## src/rtl/apb_master_if.sv

```systemverilog
// apb_master_if: controller command/response channel plus APB bus driven by apb_master
// ports: none; master modport = apb_master view, slave modport = controller and APB slave view
interface apb_master_if #(
  parameter int ADDR_W = 2,
  parameter int DATA_W = 32
);
  logic              cmd_valid;
  logic              cmd_ready;
  logic              cmd_write;
  logic [ADDR_W-1:0] cmd_addr;
  logic [DATA_W-1:0] cmd_wdata;
  logic              rsp_valid;
  logic [DATA_W-1:0] rsp_rdata;
  logic              rsp_err;
  logic              rsp_timeout;
  logic              p_sel;
  logic              p_enable;
  logic              p_write;
  logic [ADDR_W-1:0] p_addr;
  logic [DATA_W-1:0] p_w_data;
  logic              p_ready;
  logic              p_slv_err;
  logic [DATA_W-1:0] p_r_data;
  modport master (
    input  cmd_valid, cmd_write, cmd_addr, cmd_wdata, p_ready, p_slv_err, p_r_data,
    output cmd_ready, rsp_valid, rsp_rdata, rsp_err, rsp_timeout,
           p_sel, p_enable, p_write, p_addr, p_w_data
  );
  modport slave (
    output cmd_valid, cmd_write, cmd_addr, cmd_wdata, p_ready, p_slv_err, p_r_data,
    input  cmd_ready, rsp_valid, rsp_rdata, rsp_err, rsp_timeout,
           p_sel, p_enable, p_write, p_addr, p_w_data
  );
endinterface

```

## src/rtl/apb_master.sv

```systemverilog
// apb_master: APB initiator turning single-shot commands into APB transfers with wait-state timeout
// ports: p_clk bus clock; p_rst sync active-high reset; bus = command in, response out, APB bus out
module apb_master #(
  parameter int ADDR_W  = 2,
  parameter int DATA_W  = 32,
  parameter int TIMEOUT = 16
) (
  input logic         p_clk,
  input logic         p_rst,
  apb_master_if.master bus
);
  typedef enum logic [1:0] {IDLE, SETUP, ACCESS} state_t;
  localparam logic [7:0] TO_LAST = 8'(TIMEOUT == 0 ? 0 : TIMEOUT - 1);
  state_t            state_q;
  logic [7:0]        wait_cnt_q;
  logic              cmd_ready_q, rsp_valid_q, rsp_err_q, rsp_timeout_q;
  logic              p_sel_q, p_enable_q, p_write_q;
  logic [ADDR_W-1:0] p_addr_q;
  logic [DATA_W-1:0] p_w_data_q, rsp_rdata_q;
  always_ff @(posedge p_clk) begin
    if (p_rst) begin
      state_q       <= IDLE;
      wait_cnt_q    <= '0;
      cmd_ready_q   <= 1'b1;
      rsp_valid_q   <= 1'b0;
      rsp_err_q     <= 1'b0;
      rsp_timeout_q <= 1'b0;
      rsp_rdata_q   <= '0;
      p_sel_q       <= 1'b0;
      p_enable_q    <= 1'b0;
      p_write_q     <= 1'b0;
      p_addr_q      <= '0;
      p_w_data_q    <= '0;
    end else begin
      rsp_valid_q <= 1'b0;
      case (state_q)
        IDLE: if (bus.cmd_valid) begin
          state_q     <= SETUP;
          wait_cnt_q  <= '0;
          cmd_ready_q <= 1'b0;
          p_sel_q     <= 1'b1;
          p_enable_q  <= 1'b0;
          p_write_q   <= bus.cmd_write;
          p_addr_q    <= bus.cmd_addr;
          p_w_data_q  <= bus.cmd_write ? bus.cmd_wdata : '0;
        end
        SETUP: begin
          state_q    <= ACCESS;
          p_enable_q <= 1'b1;
        end
        ACCESS: if (bus.p_ready) begin
          state_q       <= IDLE;
          cmd_ready_q   <= 1'b1;
          p_sel_q       <= 1'b0;
          p_enable_q    <= 1'b0;
          rsp_valid_q   <= 1'b1;
          rsp_err_q     <= bus.p_slv_err;
          rsp_timeout_q <= 1'b0;
          rsp_rdata_q   <= p_write_q ? '0 : bus.p_r_data;
        end else begin
          wait_cnt_q <= wait_cnt_q + 8'd1;
          if (TIMEOUT != 0 && wait_cnt_q == TO_LAST) begin
            state_q       <= IDLE;
            cmd_ready_q   <= 1'b1;
            p_sel_q       <= 1'b0;
            p_enable_q    <= 1'b0;
            rsp_valid_q   <= 1'b1;
            rsp_err_q     <= 1'b1;
            rsp_timeout_q <= 1'b1;
            rsp_rdata_q   <= '0;
          end
        end
        default: state_q <= IDLE;
      endcase
    end
  end
  assign bus.cmd_ready   = cmd_ready_q;
  assign bus.rsp_valid   = rsp_valid_q;
  assign bus.rsp_rdata   = rsp_rdata_q;
  assign bus.rsp_err     = rsp_err_q;
  assign bus.rsp_timeout = rsp_timeout_q;
  assign bus.p_sel       = p_sel_q;
  assign bus.p_enable    = p_enable_q;
  assign bus.p_write     = p_write_q;
  assign bus.p_addr      = p_addr_q;
  assign bus.p_w_data    = p_w_data_q;
endmodule

```

## src/flat_wrapper.sv

```systemverilog
// flat-port wrapper written by rule: the top's interface ports become plain ports
module apb_master_flat 
#(
  parameter int ADDR_W  = 2,
  parameter int DATA_W  = 32,
  parameter int TIMEOUT = 16
)
  (p_clk, p_rst, bus_cmd_valid, bus_cmd_write, bus_cmd_addr, bus_cmd_wdata, bus_p_ready, bus_p_slv_err, bus_p_r_data, bus_cmd_ready, bus_rsp_valid, bus_rsp_rdata, bus_rsp_err, bus_rsp_timeout, bus_p_sel, bus_p_enable, bus_p_write, bus_p_addr, bus_p_w_data);
  apb_master_if #(.ADDR_W(ADDR_W), .DATA_W(DATA_W)) bus_i ();
  input logic p_clk;
  input logic p_rst;
  input wire logic [$bits(bus_i.cmd_valid)-1:0] bus_cmd_valid;
  input wire logic [$bits(bus_i.cmd_write)-1:0] bus_cmd_write;
  input wire logic [$bits(bus_i.cmd_addr)-1:0] bus_cmd_addr;
  input wire logic [$bits(bus_i.cmd_wdata)-1:0] bus_cmd_wdata;
  input wire logic [$bits(bus_i.p_ready)-1:0] bus_p_ready;
  input wire logic [$bits(bus_i.p_slv_err)-1:0] bus_p_slv_err;
  input wire logic [$bits(bus_i.p_r_data)-1:0] bus_p_r_data;
  output wire logic [$bits(bus_i.cmd_ready)-1:0] bus_cmd_ready;
  output wire logic [$bits(bus_i.rsp_valid)-1:0] bus_rsp_valid;
  output wire logic [$bits(bus_i.rsp_rdata)-1:0] bus_rsp_rdata;
  output wire logic [$bits(bus_i.rsp_err)-1:0] bus_rsp_err;
  output wire logic [$bits(bus_i.rsp_timeout)-1:0] bus_rsp_timeout;
  output wire logic [$bits(bus_i.p_sel)-1:0] bus_p_sel;
  output wire logic [$bits(bus_i.p_enable)-1:0] bus_p_enable;
  output wire logic [$bits(bus_i.p_write)-1:0] bus_p_write;
  output wire logic [$bits(bus_i.p_addr)-1:0] bus_p_addr;
  output wire logic [$bits(bus_i.p_w_data)-1:0] bus_p_w_data;
  assign bus_i.cmd_valid = bus_cmd_valid;
  assign bus_i.cmd_write = bus_cmd_write;
  assign bus_i.cmd_addr = bus_cmd_addr;
  assign bus_i.cmd_wdata = bus_cmd_wdata;
  assign bus_i.p_ready = bus_p_ready;
  assign bus_i.p_slv_err = bus_p_slv_err;
  assign bus_i.p_r_data = bus_p_r_data;
  assign bus_cmd_ready = bus_i.cmd_ready;
  assign bus_rsp_valid = bus_i.rsp_valid;
  assign bus_rsp_rdata = bus_i.rsp_rdata;
  assign bus_rsp_err = bus_i.rsp_err;
  assign bus_rsp_timeout = bus_i.rsp_timeout;
  assign bus_p_sel = bus_i.p_sel;
  assign bus_p_enable = bus_i.p_enable;
  assign bus_p_write = bus_i.p_write;
  assign bus_p_addr = bus_i.p_addr;
  assign bus_p_w_data = bus_i.p_w_data;
  apb_master #(.ADDR_W(ADDR_W), .DATA_W(DATA_W), .TIMEOUT(TIMEOUT)) u_core (.p_clk(p_clk), .p_rst(p_rst), .bus(bus_i));
endmodule
```

## config.mk

```make
export PLATFORM = asap7
export DESIGN_NAME = apb_master_flat
export DESIGN_NICKNAME = d
export VERILOG_FILES = /design/src/rtl/apb_master_if.sv /design/src/rtl/apb_master.sv /design/src/flat_wrapper.sv
export SDC_FILE = /design/constraint.sdc
export NUM_CORES = 1
export LEC_CHECK = 0
export ABC_AREA = 1
export BUFFER_PORTS_ARGS = -buffer_cell BUFx3_ASAP7_75t_R
export CORE_ASPECT_RATIO = 2
export CORE_MARGIN = 1
export CORE_UTILIZATION = 45
export CORNER = TC
export CTS_BUF_LIST = BUFx16f_ASAP7_75t_R
export DETAILED_ROUTE_END_ITERATION = 8
export PLACE_DENSITY = 0.76
export SYNTH_ARGS = -nofsm -noshare
export SYNTH_HDL_FRONTEND = slang
export SYNTH_SLANG_ARGS = --single-unit
```

## constraint.sdc

```tcl
# times in ps, capacitances in fF
create_clock -name p_clk -period 230 [get_ports p_clk]
set_input_delay 11.5 -clock p_clk [delete_from_list [all_inputs] [get_ports p_clk]]
set_output_delay 11.5 -clock p_clk [all_outputs]
set_load 2 [all_outputs]
```

==> flow_summary_export.csv, run 1 <==
group,metric,value,unit
placed_design,post-place-ws,1.349,ps
power,swShare,23.70,%
logic_synthesis,yosysTopAreaCellShare,43.41,%
cells_and_area,final_common_cell,"BUFx3",
floorplanning,core_area,122.6,um2
clock_tree,clk_latency,49,ps
sta,setup_viol,0,
placed_design,place_hpwl,869.9,um
worst_setup_path,cp.buffers_inverters,2,
logic_synthesis,seq_area_frac_synth,43.41,%
sta,worstMarginPinSlew,79.33,ps
global_route,grtUsageTotal,8.530,%
sta,hold_viol,0,
worst_setup_path,crit_type,"flip-flop to flip-flop",
worst_setup_path,critPathArrivalTime,258,ps
clock_tree,clock_sinks,83,
clock_tree,cts_tree,"built",
global_route,grt-ovfl-total,0,
cells_and_area,syn_to_final_growth,44.82,%
global_route,grt_pass1_wl,1950,um
power,p_sw,0.2606,mW
power,clkPwrFrac,43.7,%
worst_setup_path,cp_top_family,"flip-flops",
sta,min_period_over_period,98.27,%
floorplanning,fp.dieW,9.870,um
sta,finalMaxSlewViolations,0,
global_route,grt_max_degree,34,
worst_setup_path,crit_path_max_incr_delay,60,ps
power,power_leakage,81.79,nW
power,internal_power,0.8391,mW
placed_design,io_buffers,144,
sta,slew_headroom,75.21,%
clock_tree,cts.clk_slew.worst_paths,11,ps
routing,vias,4387,
cells_and_area,final_cell_mix,"BUFx3, INVx1, DFFHQNx1",
worst_setup_path,path_cells,"NOR2x2 -> NAND2x2 -> INVx3 -> AOI21x1 -> OAI21x1 -> BUFx5 -> OAI21x1",
power,combPwrFrac,15.0,%
placed_design,place_inst,689,
worst_setup_path,cp_max_fo,12,
routing,drtPass1Iterations,3,
routing,avgViaCountPerCell,5.646,
sta,max_freq,4425,MHz
logic_synthesis,synthCells,430,
power,pwr-share-seq,41.4,%
cells_and_area,nNetsFinal,728,
routing,wirelength,1211,um
clock_tree,clockBufferDepth,2,
logic_synthesis,syn_area,55.75,um2
routing,drc,0,
cells_and_area,insertedDiodeCount,0,
floorplanning,fp-row-count,58,
worst_setup_path,cp-end-kind,"flip-flop",
cells_and_area,final_layout_size_suffix_gt1_share,41.75,%
routing,first_iter_violations,64,
job,max-cap-violations,0,
sta,setup_slack,3.988,ps
cells_and_area,num-fill-cells,673,
sta,skew,6.238,ps
worst_setup_path,start_kind,"flip-flop",
worst_setup_path,crit_top_cell,"OAI21x1",
placed_design,gp_congestion,0.5134,
worst_setup_path,critPathSlowestCell,"DFFHQNx1",
sta,rsz0062_at_grt,"true",
power,power_density,13620,mW/mm2
logic_synthesis,syn_nets,502,
routing,wire_per_inst,1.559,um
logic_synthesis,yosysWarnings,1,
logic_synthesis,netlist_top_cells_area,"DFFHQNx1, AND3x1, NAND3x1",
logic_synthesis,synth_top_cell_by_area,"DFFHQNx1",
routing,antenna_left,0,
clock_tree,clockRootBuffer,"BUFx16f",
logic_synthesis,ys_seq_elements,83,
floorplanning,die_h,17.74,um
sta,fin_crit,226.0,ps
logic_synthesis,postSynthAreaPerCell,0.1297,um2
worst_setup_path,required,262,ps
global_route,first_global_vias,4288,
run_status,status,"finished clean",
logic_synthesis,ys_types,25,
clock_tree,htreeDepth,3,
floorplanning,dieArea,175.1,um2
floorplanning,start_util,45.47,%
power,vdd_ir_drop_max,5094,uV
floorplanning,io_pins,145,
cells_and_area,stdcell_count,777,
hold_path,min_path_type,"primary input to flip-flop",
clock_tree,cts_made_buffers,9,
[sequential cells by signal, summed over array words and instances (netlist names), 2 cells and up]
register,cells
u_core.bus.p_addr,2
u_core.bus.p_w_data,32
u_core.bus.rsp_rdata,32
u_core.state_q,2
u_core.wait_cnt_q,8
[worst min-delay path, cell delays in order]
cell	delay, ps
BUFx3	17
AOI21x1	13
OAI21x1	13
AOI21x1	9
[stage by stage]
| step | setup TNS [ps] | hold slack (ps) | util, % | area, um2 | power [mW] |
|---|---|---|---|---|---|
| finish | 0 | 1.433 | 65.85 | 80.74 | 1.100 |
| global route | -172.0 | 0.5769 | 65.85 | 80.74 | 1.126 |
| CTS | 0 | 0.05738 | 65.56 | 80.39 | 1.105 |
| detailed placement | 0 | 34.21 | 58.61 | 71.86 | 0.6086 |
| global placement | 0 | 33.99 | 58.61 | 71.86 | 0.6074 |
| floorplan | -88.39 | 18.95 | - | 55.75 | 0.5549 |
[layer usage]
layer  vias to the layer above  track usage [%]  routed length [um]
M1                        1828                -                   -
M2                        2229            17.67                 437
M3                         256            17.21                 595
M4                          74            3.306                 120
M5                           0            3.550                  58
M6                           0                0                   0
M7                           -                0                   0
[cell type report]
class	instances	area, um2	area share (%)
clock buffers	10	3.208	3.973
inverters	89	3.951	4.893
well taps	116	3.383	4.189
flip-flops and latches	83	24.20	29.97
multi-input cells	228	24.73	30.62
repair buffers	245	20.91	25.89
clock inverters	6	0.3645	0.4514
[power by group through the flow]
stage,combinational [mW],sequential [mW],clock (mW)
floorplan,0.0896,0.465,0
global placement,0.142,0.466,0
detailed placement,0.143,0.466,0
CTS,0.163,0.455,0.487
global route,0.172,0.455,0.499
finish,0.165,0.455,0.480
[synthesized netlist by cell type]
cell and instances:
AO22x1 1, AND2x2 4, BUFx4f 4, NAND3x2 1, AND3x1 66, OAI21x1 43, AOI211x1 1, NOR2x1 9
INVx3 1, NAND3x1 35, NOR2x2 2, NAND2x1 9, AO21x1 37, OA21x2 3, AOI21x1 12, DFFHQNx1 83
INVx2 2, OR3x1 1, NAND2x2 2, AND3x2 1, BUFx3 10, INVx1 86, BUFx6f 5, OR2x2 1
BUFx2 11
[path summary, 6_finish.rpt]
check / startpoint / cells past startpoint / endpoint / slack [ps]
worst max-delay path: u_core.wait_cnt_q[1] / 7 / u_core.bus.rsp_rdata[5] / 4
worst min-delay path: bus_p_ready / 4 / u_core.bus.rsp_timeout / 1
worst max register to register: u_core.wait_cnt_q[1] / 7 / u_core.bus.rsp_rdata[5] / 4
worst min register to register: u_core.bus.rsp_rdata[9] / 1 / u_core.bus.rsp_rdata[9] / 52
[repair_timing]
| item | 4_1_cts | 5_1_grt |
|---|---|---|
| endpoints found under the setup margin | 0 | 35 |
| hold endpoints to repair | 37 | 2 |
| gates resized for setup | 0 | 2 |
| setup buffers | 0 | 2 |
| hold buffers | 68 | 2 |
[logic make-up after synthesis]
| family | count (synthesis) | synth area share, % |
|---|---|---|
| simple gates | 131 | 25.94 |
| compound gates | 97 | 18.41 |
| buf+inv | 119 | 12.24 |
| flops | 83 | 43.41 |
No activity file was read; power rests on OpenSTA's default activity.
==> run 2, diff against run 1 <==
--- a/config.mk
+++ b/config.mk
@@ -7,13 +7,15 @@
 export LEC_CHECK = 0
 export ABC_AREA = 1
 export BUFFER_PORTS_ARGS = -buffer_cell BUFx3_ASAP7_75t_R
+export CELL_PAD_IN_SITES_DETAIL_PLACEMENT = 1
+export CELL_PAD_IN_SITES_GLOBAL_PLACEMENT = 1
 export CORE_ASPECT_RATIO = 2
 export CORE_MARGIN = 1
-export CORE_UTILIZATION = 45
+export CORE_UTILIZATION = 36
 export CORNER = TC
 export CTS_BUF_LIST = BUFx16f_ASAP7_75t_R
 export DETAILED_ROUTE_END_ITERATION = 8
-export PLACE_DENSITY = 0.76
+export PLACE_DENSITY_LB_ADDON = 0.1
 export SYNTH_ARGS = -nofsm -noshare
 export SYNTH_HDL_FRONTEND = slang
 export SYNTH_SLANG_ARGS = --single-unit
==> flow_summary_export.csv, run 2 (synthesis gave the netlist of run 1 again) <==
group,metric,value,unit
clock_tree,clock_sinks,83,
power,total_power,1.076,mW
clock_tree,clk_latency,49,ps
cells_and_area,num-fill-cells,1143,
power,power_leakage,82.68,nW
routing,antenna_left,0,
routing,wire_per_inst,1.764,um
placed_design,gp_congestion,0.5298,
sta,min_period_over_period,97.76,%
run_status,status,"finished clean",
floorplanning,start_util,36.88,%
sta,fin_crit,224.9,ps
floorplanning,core_area,151.2,um2
sta,finalMaxSlewViolations,0,
cells_and_area,final_cell_mix,"BUFx3, INVx1, DFFHQNx1",
routing,m4WireLength,132,um
routing,vias,4377,
global_route,grt_pass1_wl,2223,um
sta,rsz0062_at_grt,"true",
hold_path,hold_depth,3,
cells_and_area,final_layout_size_suffix_gt1_share,42.38,%
worst_setup_path,rr_worst_depth,7,
clock_tree,htreeDepth,3,
placed_design,io_buffers,144,
worst_setup_path,crit_type,"flip-flop to flip-flop",
placed_design,post-place-ws,-1.226,ps
clock_tree,cts_made_buffers,9,
routing,dr_wl_m3,750,um
routing,drc,0,
global_route,grtUsageTotal,8.360,%
sta,whs,3.424,ps
worst_setup_path,critPathArrivalTime,258,ps
floorplanning,io_pins,145,
worst_setup_path,start_kind,"flip-flop",
sta,worstMarginPinSlew,89.24,ps
global_route,first_global_vias,4734,
cells_and_area,nNetsFinal,731,
clock_tree,clockBufferDepth,2,
floorplanning,fp-row-count,64,
routing,avgViaCountPerCell,5.534,
routing,wirelength,1395,um
power,vdd_ir_drop_max,4960,uV
sta,max_freq,4447,MHz
global_route,grt-ovfl-total,0,
sta,setup_viol,0,
placed_design,place_hpwl,1032,um
worst_setup_path,cp-end-kind,"flip-flop",
cells_and_area,utilization,53.82,%
sta,hold_viol,0,
cells_and_area,final_common_cell,"BUFx3",
power,power_density,13230,mW/mm2
floorplanning,fp.dieW,10.80,um
sta,skew,4.499,ps
job,max-cap-violations,0,
clock_tree,cts.clk_slew.worst_paths,12,ps
clock_tree,cts_tree,"built",
clock_tree,clockRootBuffer,"BUFx16f",
cells_and_area,insertedDiodeCount,0,
hold_path,min_path_type,"primary input to flip-flop",
cells_and_area,syn_to_final_growth,45.92,%
worst_setup_path,required,263,ps
routing,drtPass1Iterations,3,
floorplanning,die_h,19.60,um
sta,fin_tns_setup,0,ps
routing,first_iter_violations,81,
sta,slew_headroom,72.11,%
sta,setup_slack,5.143,ps
floorplanning,dieArea,211.6,um2
global_route,grt_max_degree,35,
routing,drt-m2-wl,425,um
worst_setup_path,cp_max_fo,15,
==> run 2: power by group <==
part / total [mW] / switching (mW) / internal, mW
clock network: 0.454 / 0.177 / 0.276
logic: 0.167 / 0.0809 / 0.0864
registers: 0.455 / 0.00510 / 0.450
total: 1.08 / 0.263 / 0.813
==> run 2: repair_timing <==
item / 4_1_cts / 5_1_grt
cloned: 0 / 1
pin swaps: 0 / 1
endpoints found under the hold margin: 38 / 0
endpoints found under the setup margin: 9 / 33
hold buffers: 70 / 0
gates resized for setup: 3 / 3
setup buffers: 0 / 2
==> run 2: worst paths after layout <==
check | start | to | slack (ps)
worst min register to register | u_core.bus.rsp_rdata[14] | u_core.bus.rsp_rdata[14] | 51
worst min-delay path | bus_cmd_write | u_core.bus.p_write | 3
worst max-delay path | u_core.wait_cnt_q[1] | u_core.bus.rsp_rdata[4] | 5
worst max register to register | u_core.wait_cnt_q[1] | u_core.bus.rsp_rdata[4] | 5
==> run 2: final cells by class <==
cell class                      count  area (um2)  share of cell area (%)
Clock buffer                        9       2.887                   3.548
Clock inverter                      6      0.4082                  0.5018
Inverter                           89       3.951                   4.857
Multi-Input combinational cell    228       24.73                   30.39
Sequential cell                    83       24.22                   29.77
Tap cell                          128       3.732                   4.588
Timing Repair Buffer              248       21.43                   26.34
==> run 2: routing by layer <==
layer  global-route usage, %  part of all wire [%]  up-vias
M1                         -                     -     1833
M2                     14.11                    30     2239
M3                     18.28                    54      214
M4                     3.894                   9.5       91
M5                     4.224                   6.2        0
M6                         0                     0        0
M7                         0                     0        -
==> run 2: critical path, stage by stage (launching register included) <==
cell,delay (ps)
DFFHQNx1,61
NOR2x2,21
NAND2x2,21
INVx3,11
AOI21x1,18
OAI21x1,22
BUFx10,37
OAI21x1,15
==> run 2: metrics by stage <==
step	instance area, um2	std cells
finish	81.36	791
global route	81.36	791
CTS	80.98	788
detailed placement	72.51	703
global placement	72.51	703
floorplan	55.75	430
==> run 3, diff against run 2 <==
--- a/config.mk
+++ b/config.mk
@@ -15,7 +15,7 @@
 export CORNER = TC
 export CTS_BUF_LIST = BUFx16f_ASAP7_75t_R
 export DETAILED_ROUTE_END_ITERATION = 8
-export PLACE_DENSITY_LB_ADDON = 0.1
+export PLACE_DENSITY = 0.8
 export SYNTH_ARGS = -nofsm -noshare
 export SYNTH_HDL_FRONTEND = slang
 export SYNTH_SLANG_ARGS = --single-unit
==> flow_summary_export.csv, run 3 (synthesis gave the netlist of run 1 again) <==
group,metric,value,unit
sta,skew,4.020,ps
clock_tree,clockRootBuffer,"BUFx16f",
power,power_density,13230,mW/mm2
clock_tree,cts.clk_slew.worst_paths,12,ps
sta,slew_headroom,73.83,%
clock_tree,cts_made_buffers,9,
power,internal_power,0.8416,mW
worst_setup_path,start_kind,"flip-flop",
global_route,grtUsageTotal,8.498,%
worst_setup_path,r2r_slack,2,ps
routing,wirelength,1483,um
clock_tree,clockBufferDepth,2,
placed_design,place_hpwl,1058,um
clock_tree,htreeDepth,3,
hold_path,hold_depth,3,
sta,rsz0062_at_grt,"true",
worst_setup_path,rr_worst_depth,8,
hold_path,min_path_type,"primary input to flip-flop",
floorplanning,fp.dieW,10.80,um
power,p_sw,0.2696,mW
floorplanning,start_util,36.88,%
power,clkPwrFrac,43.1,%
sta,fin_crit,227.9,ps
global_route,grt_pass1_wl,2280,um
worst_setup_path,reg2reg_to,"u_core.bus.rsp_rdata[9]",
worst_setup_path,cp-end-kind,"flip-flop",
sta,hold_viol,0,
routing,avgViaCountPerCell,5.747,
hold_path,holdCritStartpoint,"bus_cmd_wdata[18]",
routing,wire_per_inst,1.875,um
sta,setup_slack,2.072,ps
power,swShare,24.26,%
floorplanning,core_area,151.2,um2
cells_and_area,final_common_cell,"BUFx3",
floorplanning,dieArea,211.6,um2
clock_tree,cts_tree,"built",
global_route,grt_max_degree,34,
sta,min_period_over_period,99.10,%
placed_design,io_buffers,144,
clock_tree,clk_latency,48,ps
global_route,first_global_vias,4730,
run_status,status,"finished clean",
sta,max_freq,4387,MHz
floorplanning,io_pins,145,
power,power_leakage,85.29,nW
job,max-cap-violations,0,
routing,vias,4546,
cells_and_area,final_layout_size_suffix_gt1_share,44.65,%
power,combPwrFrac,15.9,%
routing,drc,0,
worst_setup_path,critPathArrivalTime,268,ps
floorplanning,die_h,19.60,um
global_route,grt-ovfl-total,0,
power,vdd_ir_drop_max,6332,uV
placed_design,post-place-ws,0.5476,ps
cells_and_area,syn_to_final_growth,50.68,%
power,pwr-share-seq,41.0,%
routing,antenna_left,0,
cells_and_area,insertedDiodeCount,0,
cells_and_area,nNetsFinal,731,
sta,finalMaxSlewViolations,0,
sta,worstMarginPinSlew,83.74,ps
hold_path,min_delay_worst_endpoint,"u_core.bus.p_w_data[18]",
worst_setup_path,required,271,ps
routing,first_iter_violations,61,
power,total_power,1.111,mW
worst_setup_path,cp_max_fo,10,
floorplanning,fp-row-count,64,
clock_tree,clock_sinks,83,
cells_and_area,final_cell_mix,"BUFx3, INVx1, DFFHQNx1",
placed_design,postPlaceCellArea,72.19,um2
worst_setup_path,crit_type,"flip-flop to flip-flop",
routing,drtPass1Iterations,3,
placed_design,gp_congestion,0.5286,
cells_and_area,fin_area,84.01,um2
worst_setup_path,r2r_start,"u_core.wait_cnt_q[1]",
sta,whs,2.777,ps
sta,setup_viol,0,
cells_and_area,num-fill-cells,1108,
## run 3: cell count changes in the layout (fill, tap and decap cells not counted), sizes merged
cell | previous run | this run
INV | 95 | 94
BUF | 257 | 258
## run 3: layout make-up
cell class	instances	area, um2	share of cell area (%)
Multi-Input combinational cell	228	26.70	31.78
Sequential cell	83	24.22	28.83
Timing Repair Buffer	248	21.90	26.07
Clock buffer	10	3.208	3.818
Inverter	89	3.951	4.703
Tap cell	128	3.732	4.443
Clock inverter	5	0.3062	0.3645
## run 3: what timing repair did
action | 4_1_cts | 5_1_grt
setup buffers | 0 | 7
endpoints found under the setup margin | 0 | 33
hold buffers | 66 | 0
endpoints found under the hold margin | 38 | 0
gates resized for setup | 0 | 31
## run 3: through the flow
stage               setup TNS, ps  utilization [%]  cells
detailed placement              0            47.75    700
floorplan                  -88.39                -    430
CTS                             0            53.26    781
finish                          0            55.57    791
global route               -20.24            55.57    791
global placement                0            47.75    700
## run 3: how the worst max path moves through the flow
stage | start | end | slack, ps | cells past startpoint
final | u_core.wait_cnt_q[1] | u_core.bus.rsp_rdata[9] | 2 | 8
after CTS | u_core.wait_cnt_q[1] | u_core.bus.rsp_rdata[23] | 0.6 | 7
after floorplan | u_core.wait_cnt_q[0] | u_core.bus.rsp_rdata[0] | -3 | 7
after global routing | u_core.wait_cnt_q[0] | u_core.bus.rsp_rdata[9] | -4 | 8
after global placement | u_core.wait_cnt_q[1] | u_core.bus.rsp_rdata[16] | 5 | 7
after detailed placement | u_core.wait_cnt_q[1] | u_core.bus.rsp_rdata[23] | 0.5 | 7
## run 3: power groups by stage
stage / Sequential (mW) / Combinational [mW] / Clock, mW
2_1_floorplan: 0.465 / 0.0896 / 0
3_3_place_gp: 0.466 / 0.142 / 0
3_5_place_dp: 0.466 / 0.143 / 0
4_1_cts: 0.456 / 0.163 / 0.486
5_1_grt: 0.456 / 0.183 / 0.500
6_report: 0.456 / 0.176 / 0.479
## run 3: critical path, cell delays in order, from the launching register on
cell and delay, ps:
DFFHQNx1 61, NOR2x2 20, NAND2x2 19, BUFx6f 19, OAI21x1 10, BUFx6f 25, BUFx12f 26, NAND3x1 19
OAI21x1 15
## run 3: routing by layer
metal | global-route usage (%) | share of wire (%) | wire, um | vias up
M7 | 0 | 0 | 0 | -
M6 | 0 | 0 | 0 | 0
M5 | 3.612 | 4.9 | 72 | 0
M4 | 3.304 | 8.0 | 118 | 75
M3 | 19.14 | 55 | 809 | 229
M2 | 14.85 | 33 | 483 | 2421
M1 | - | - | - | 1821
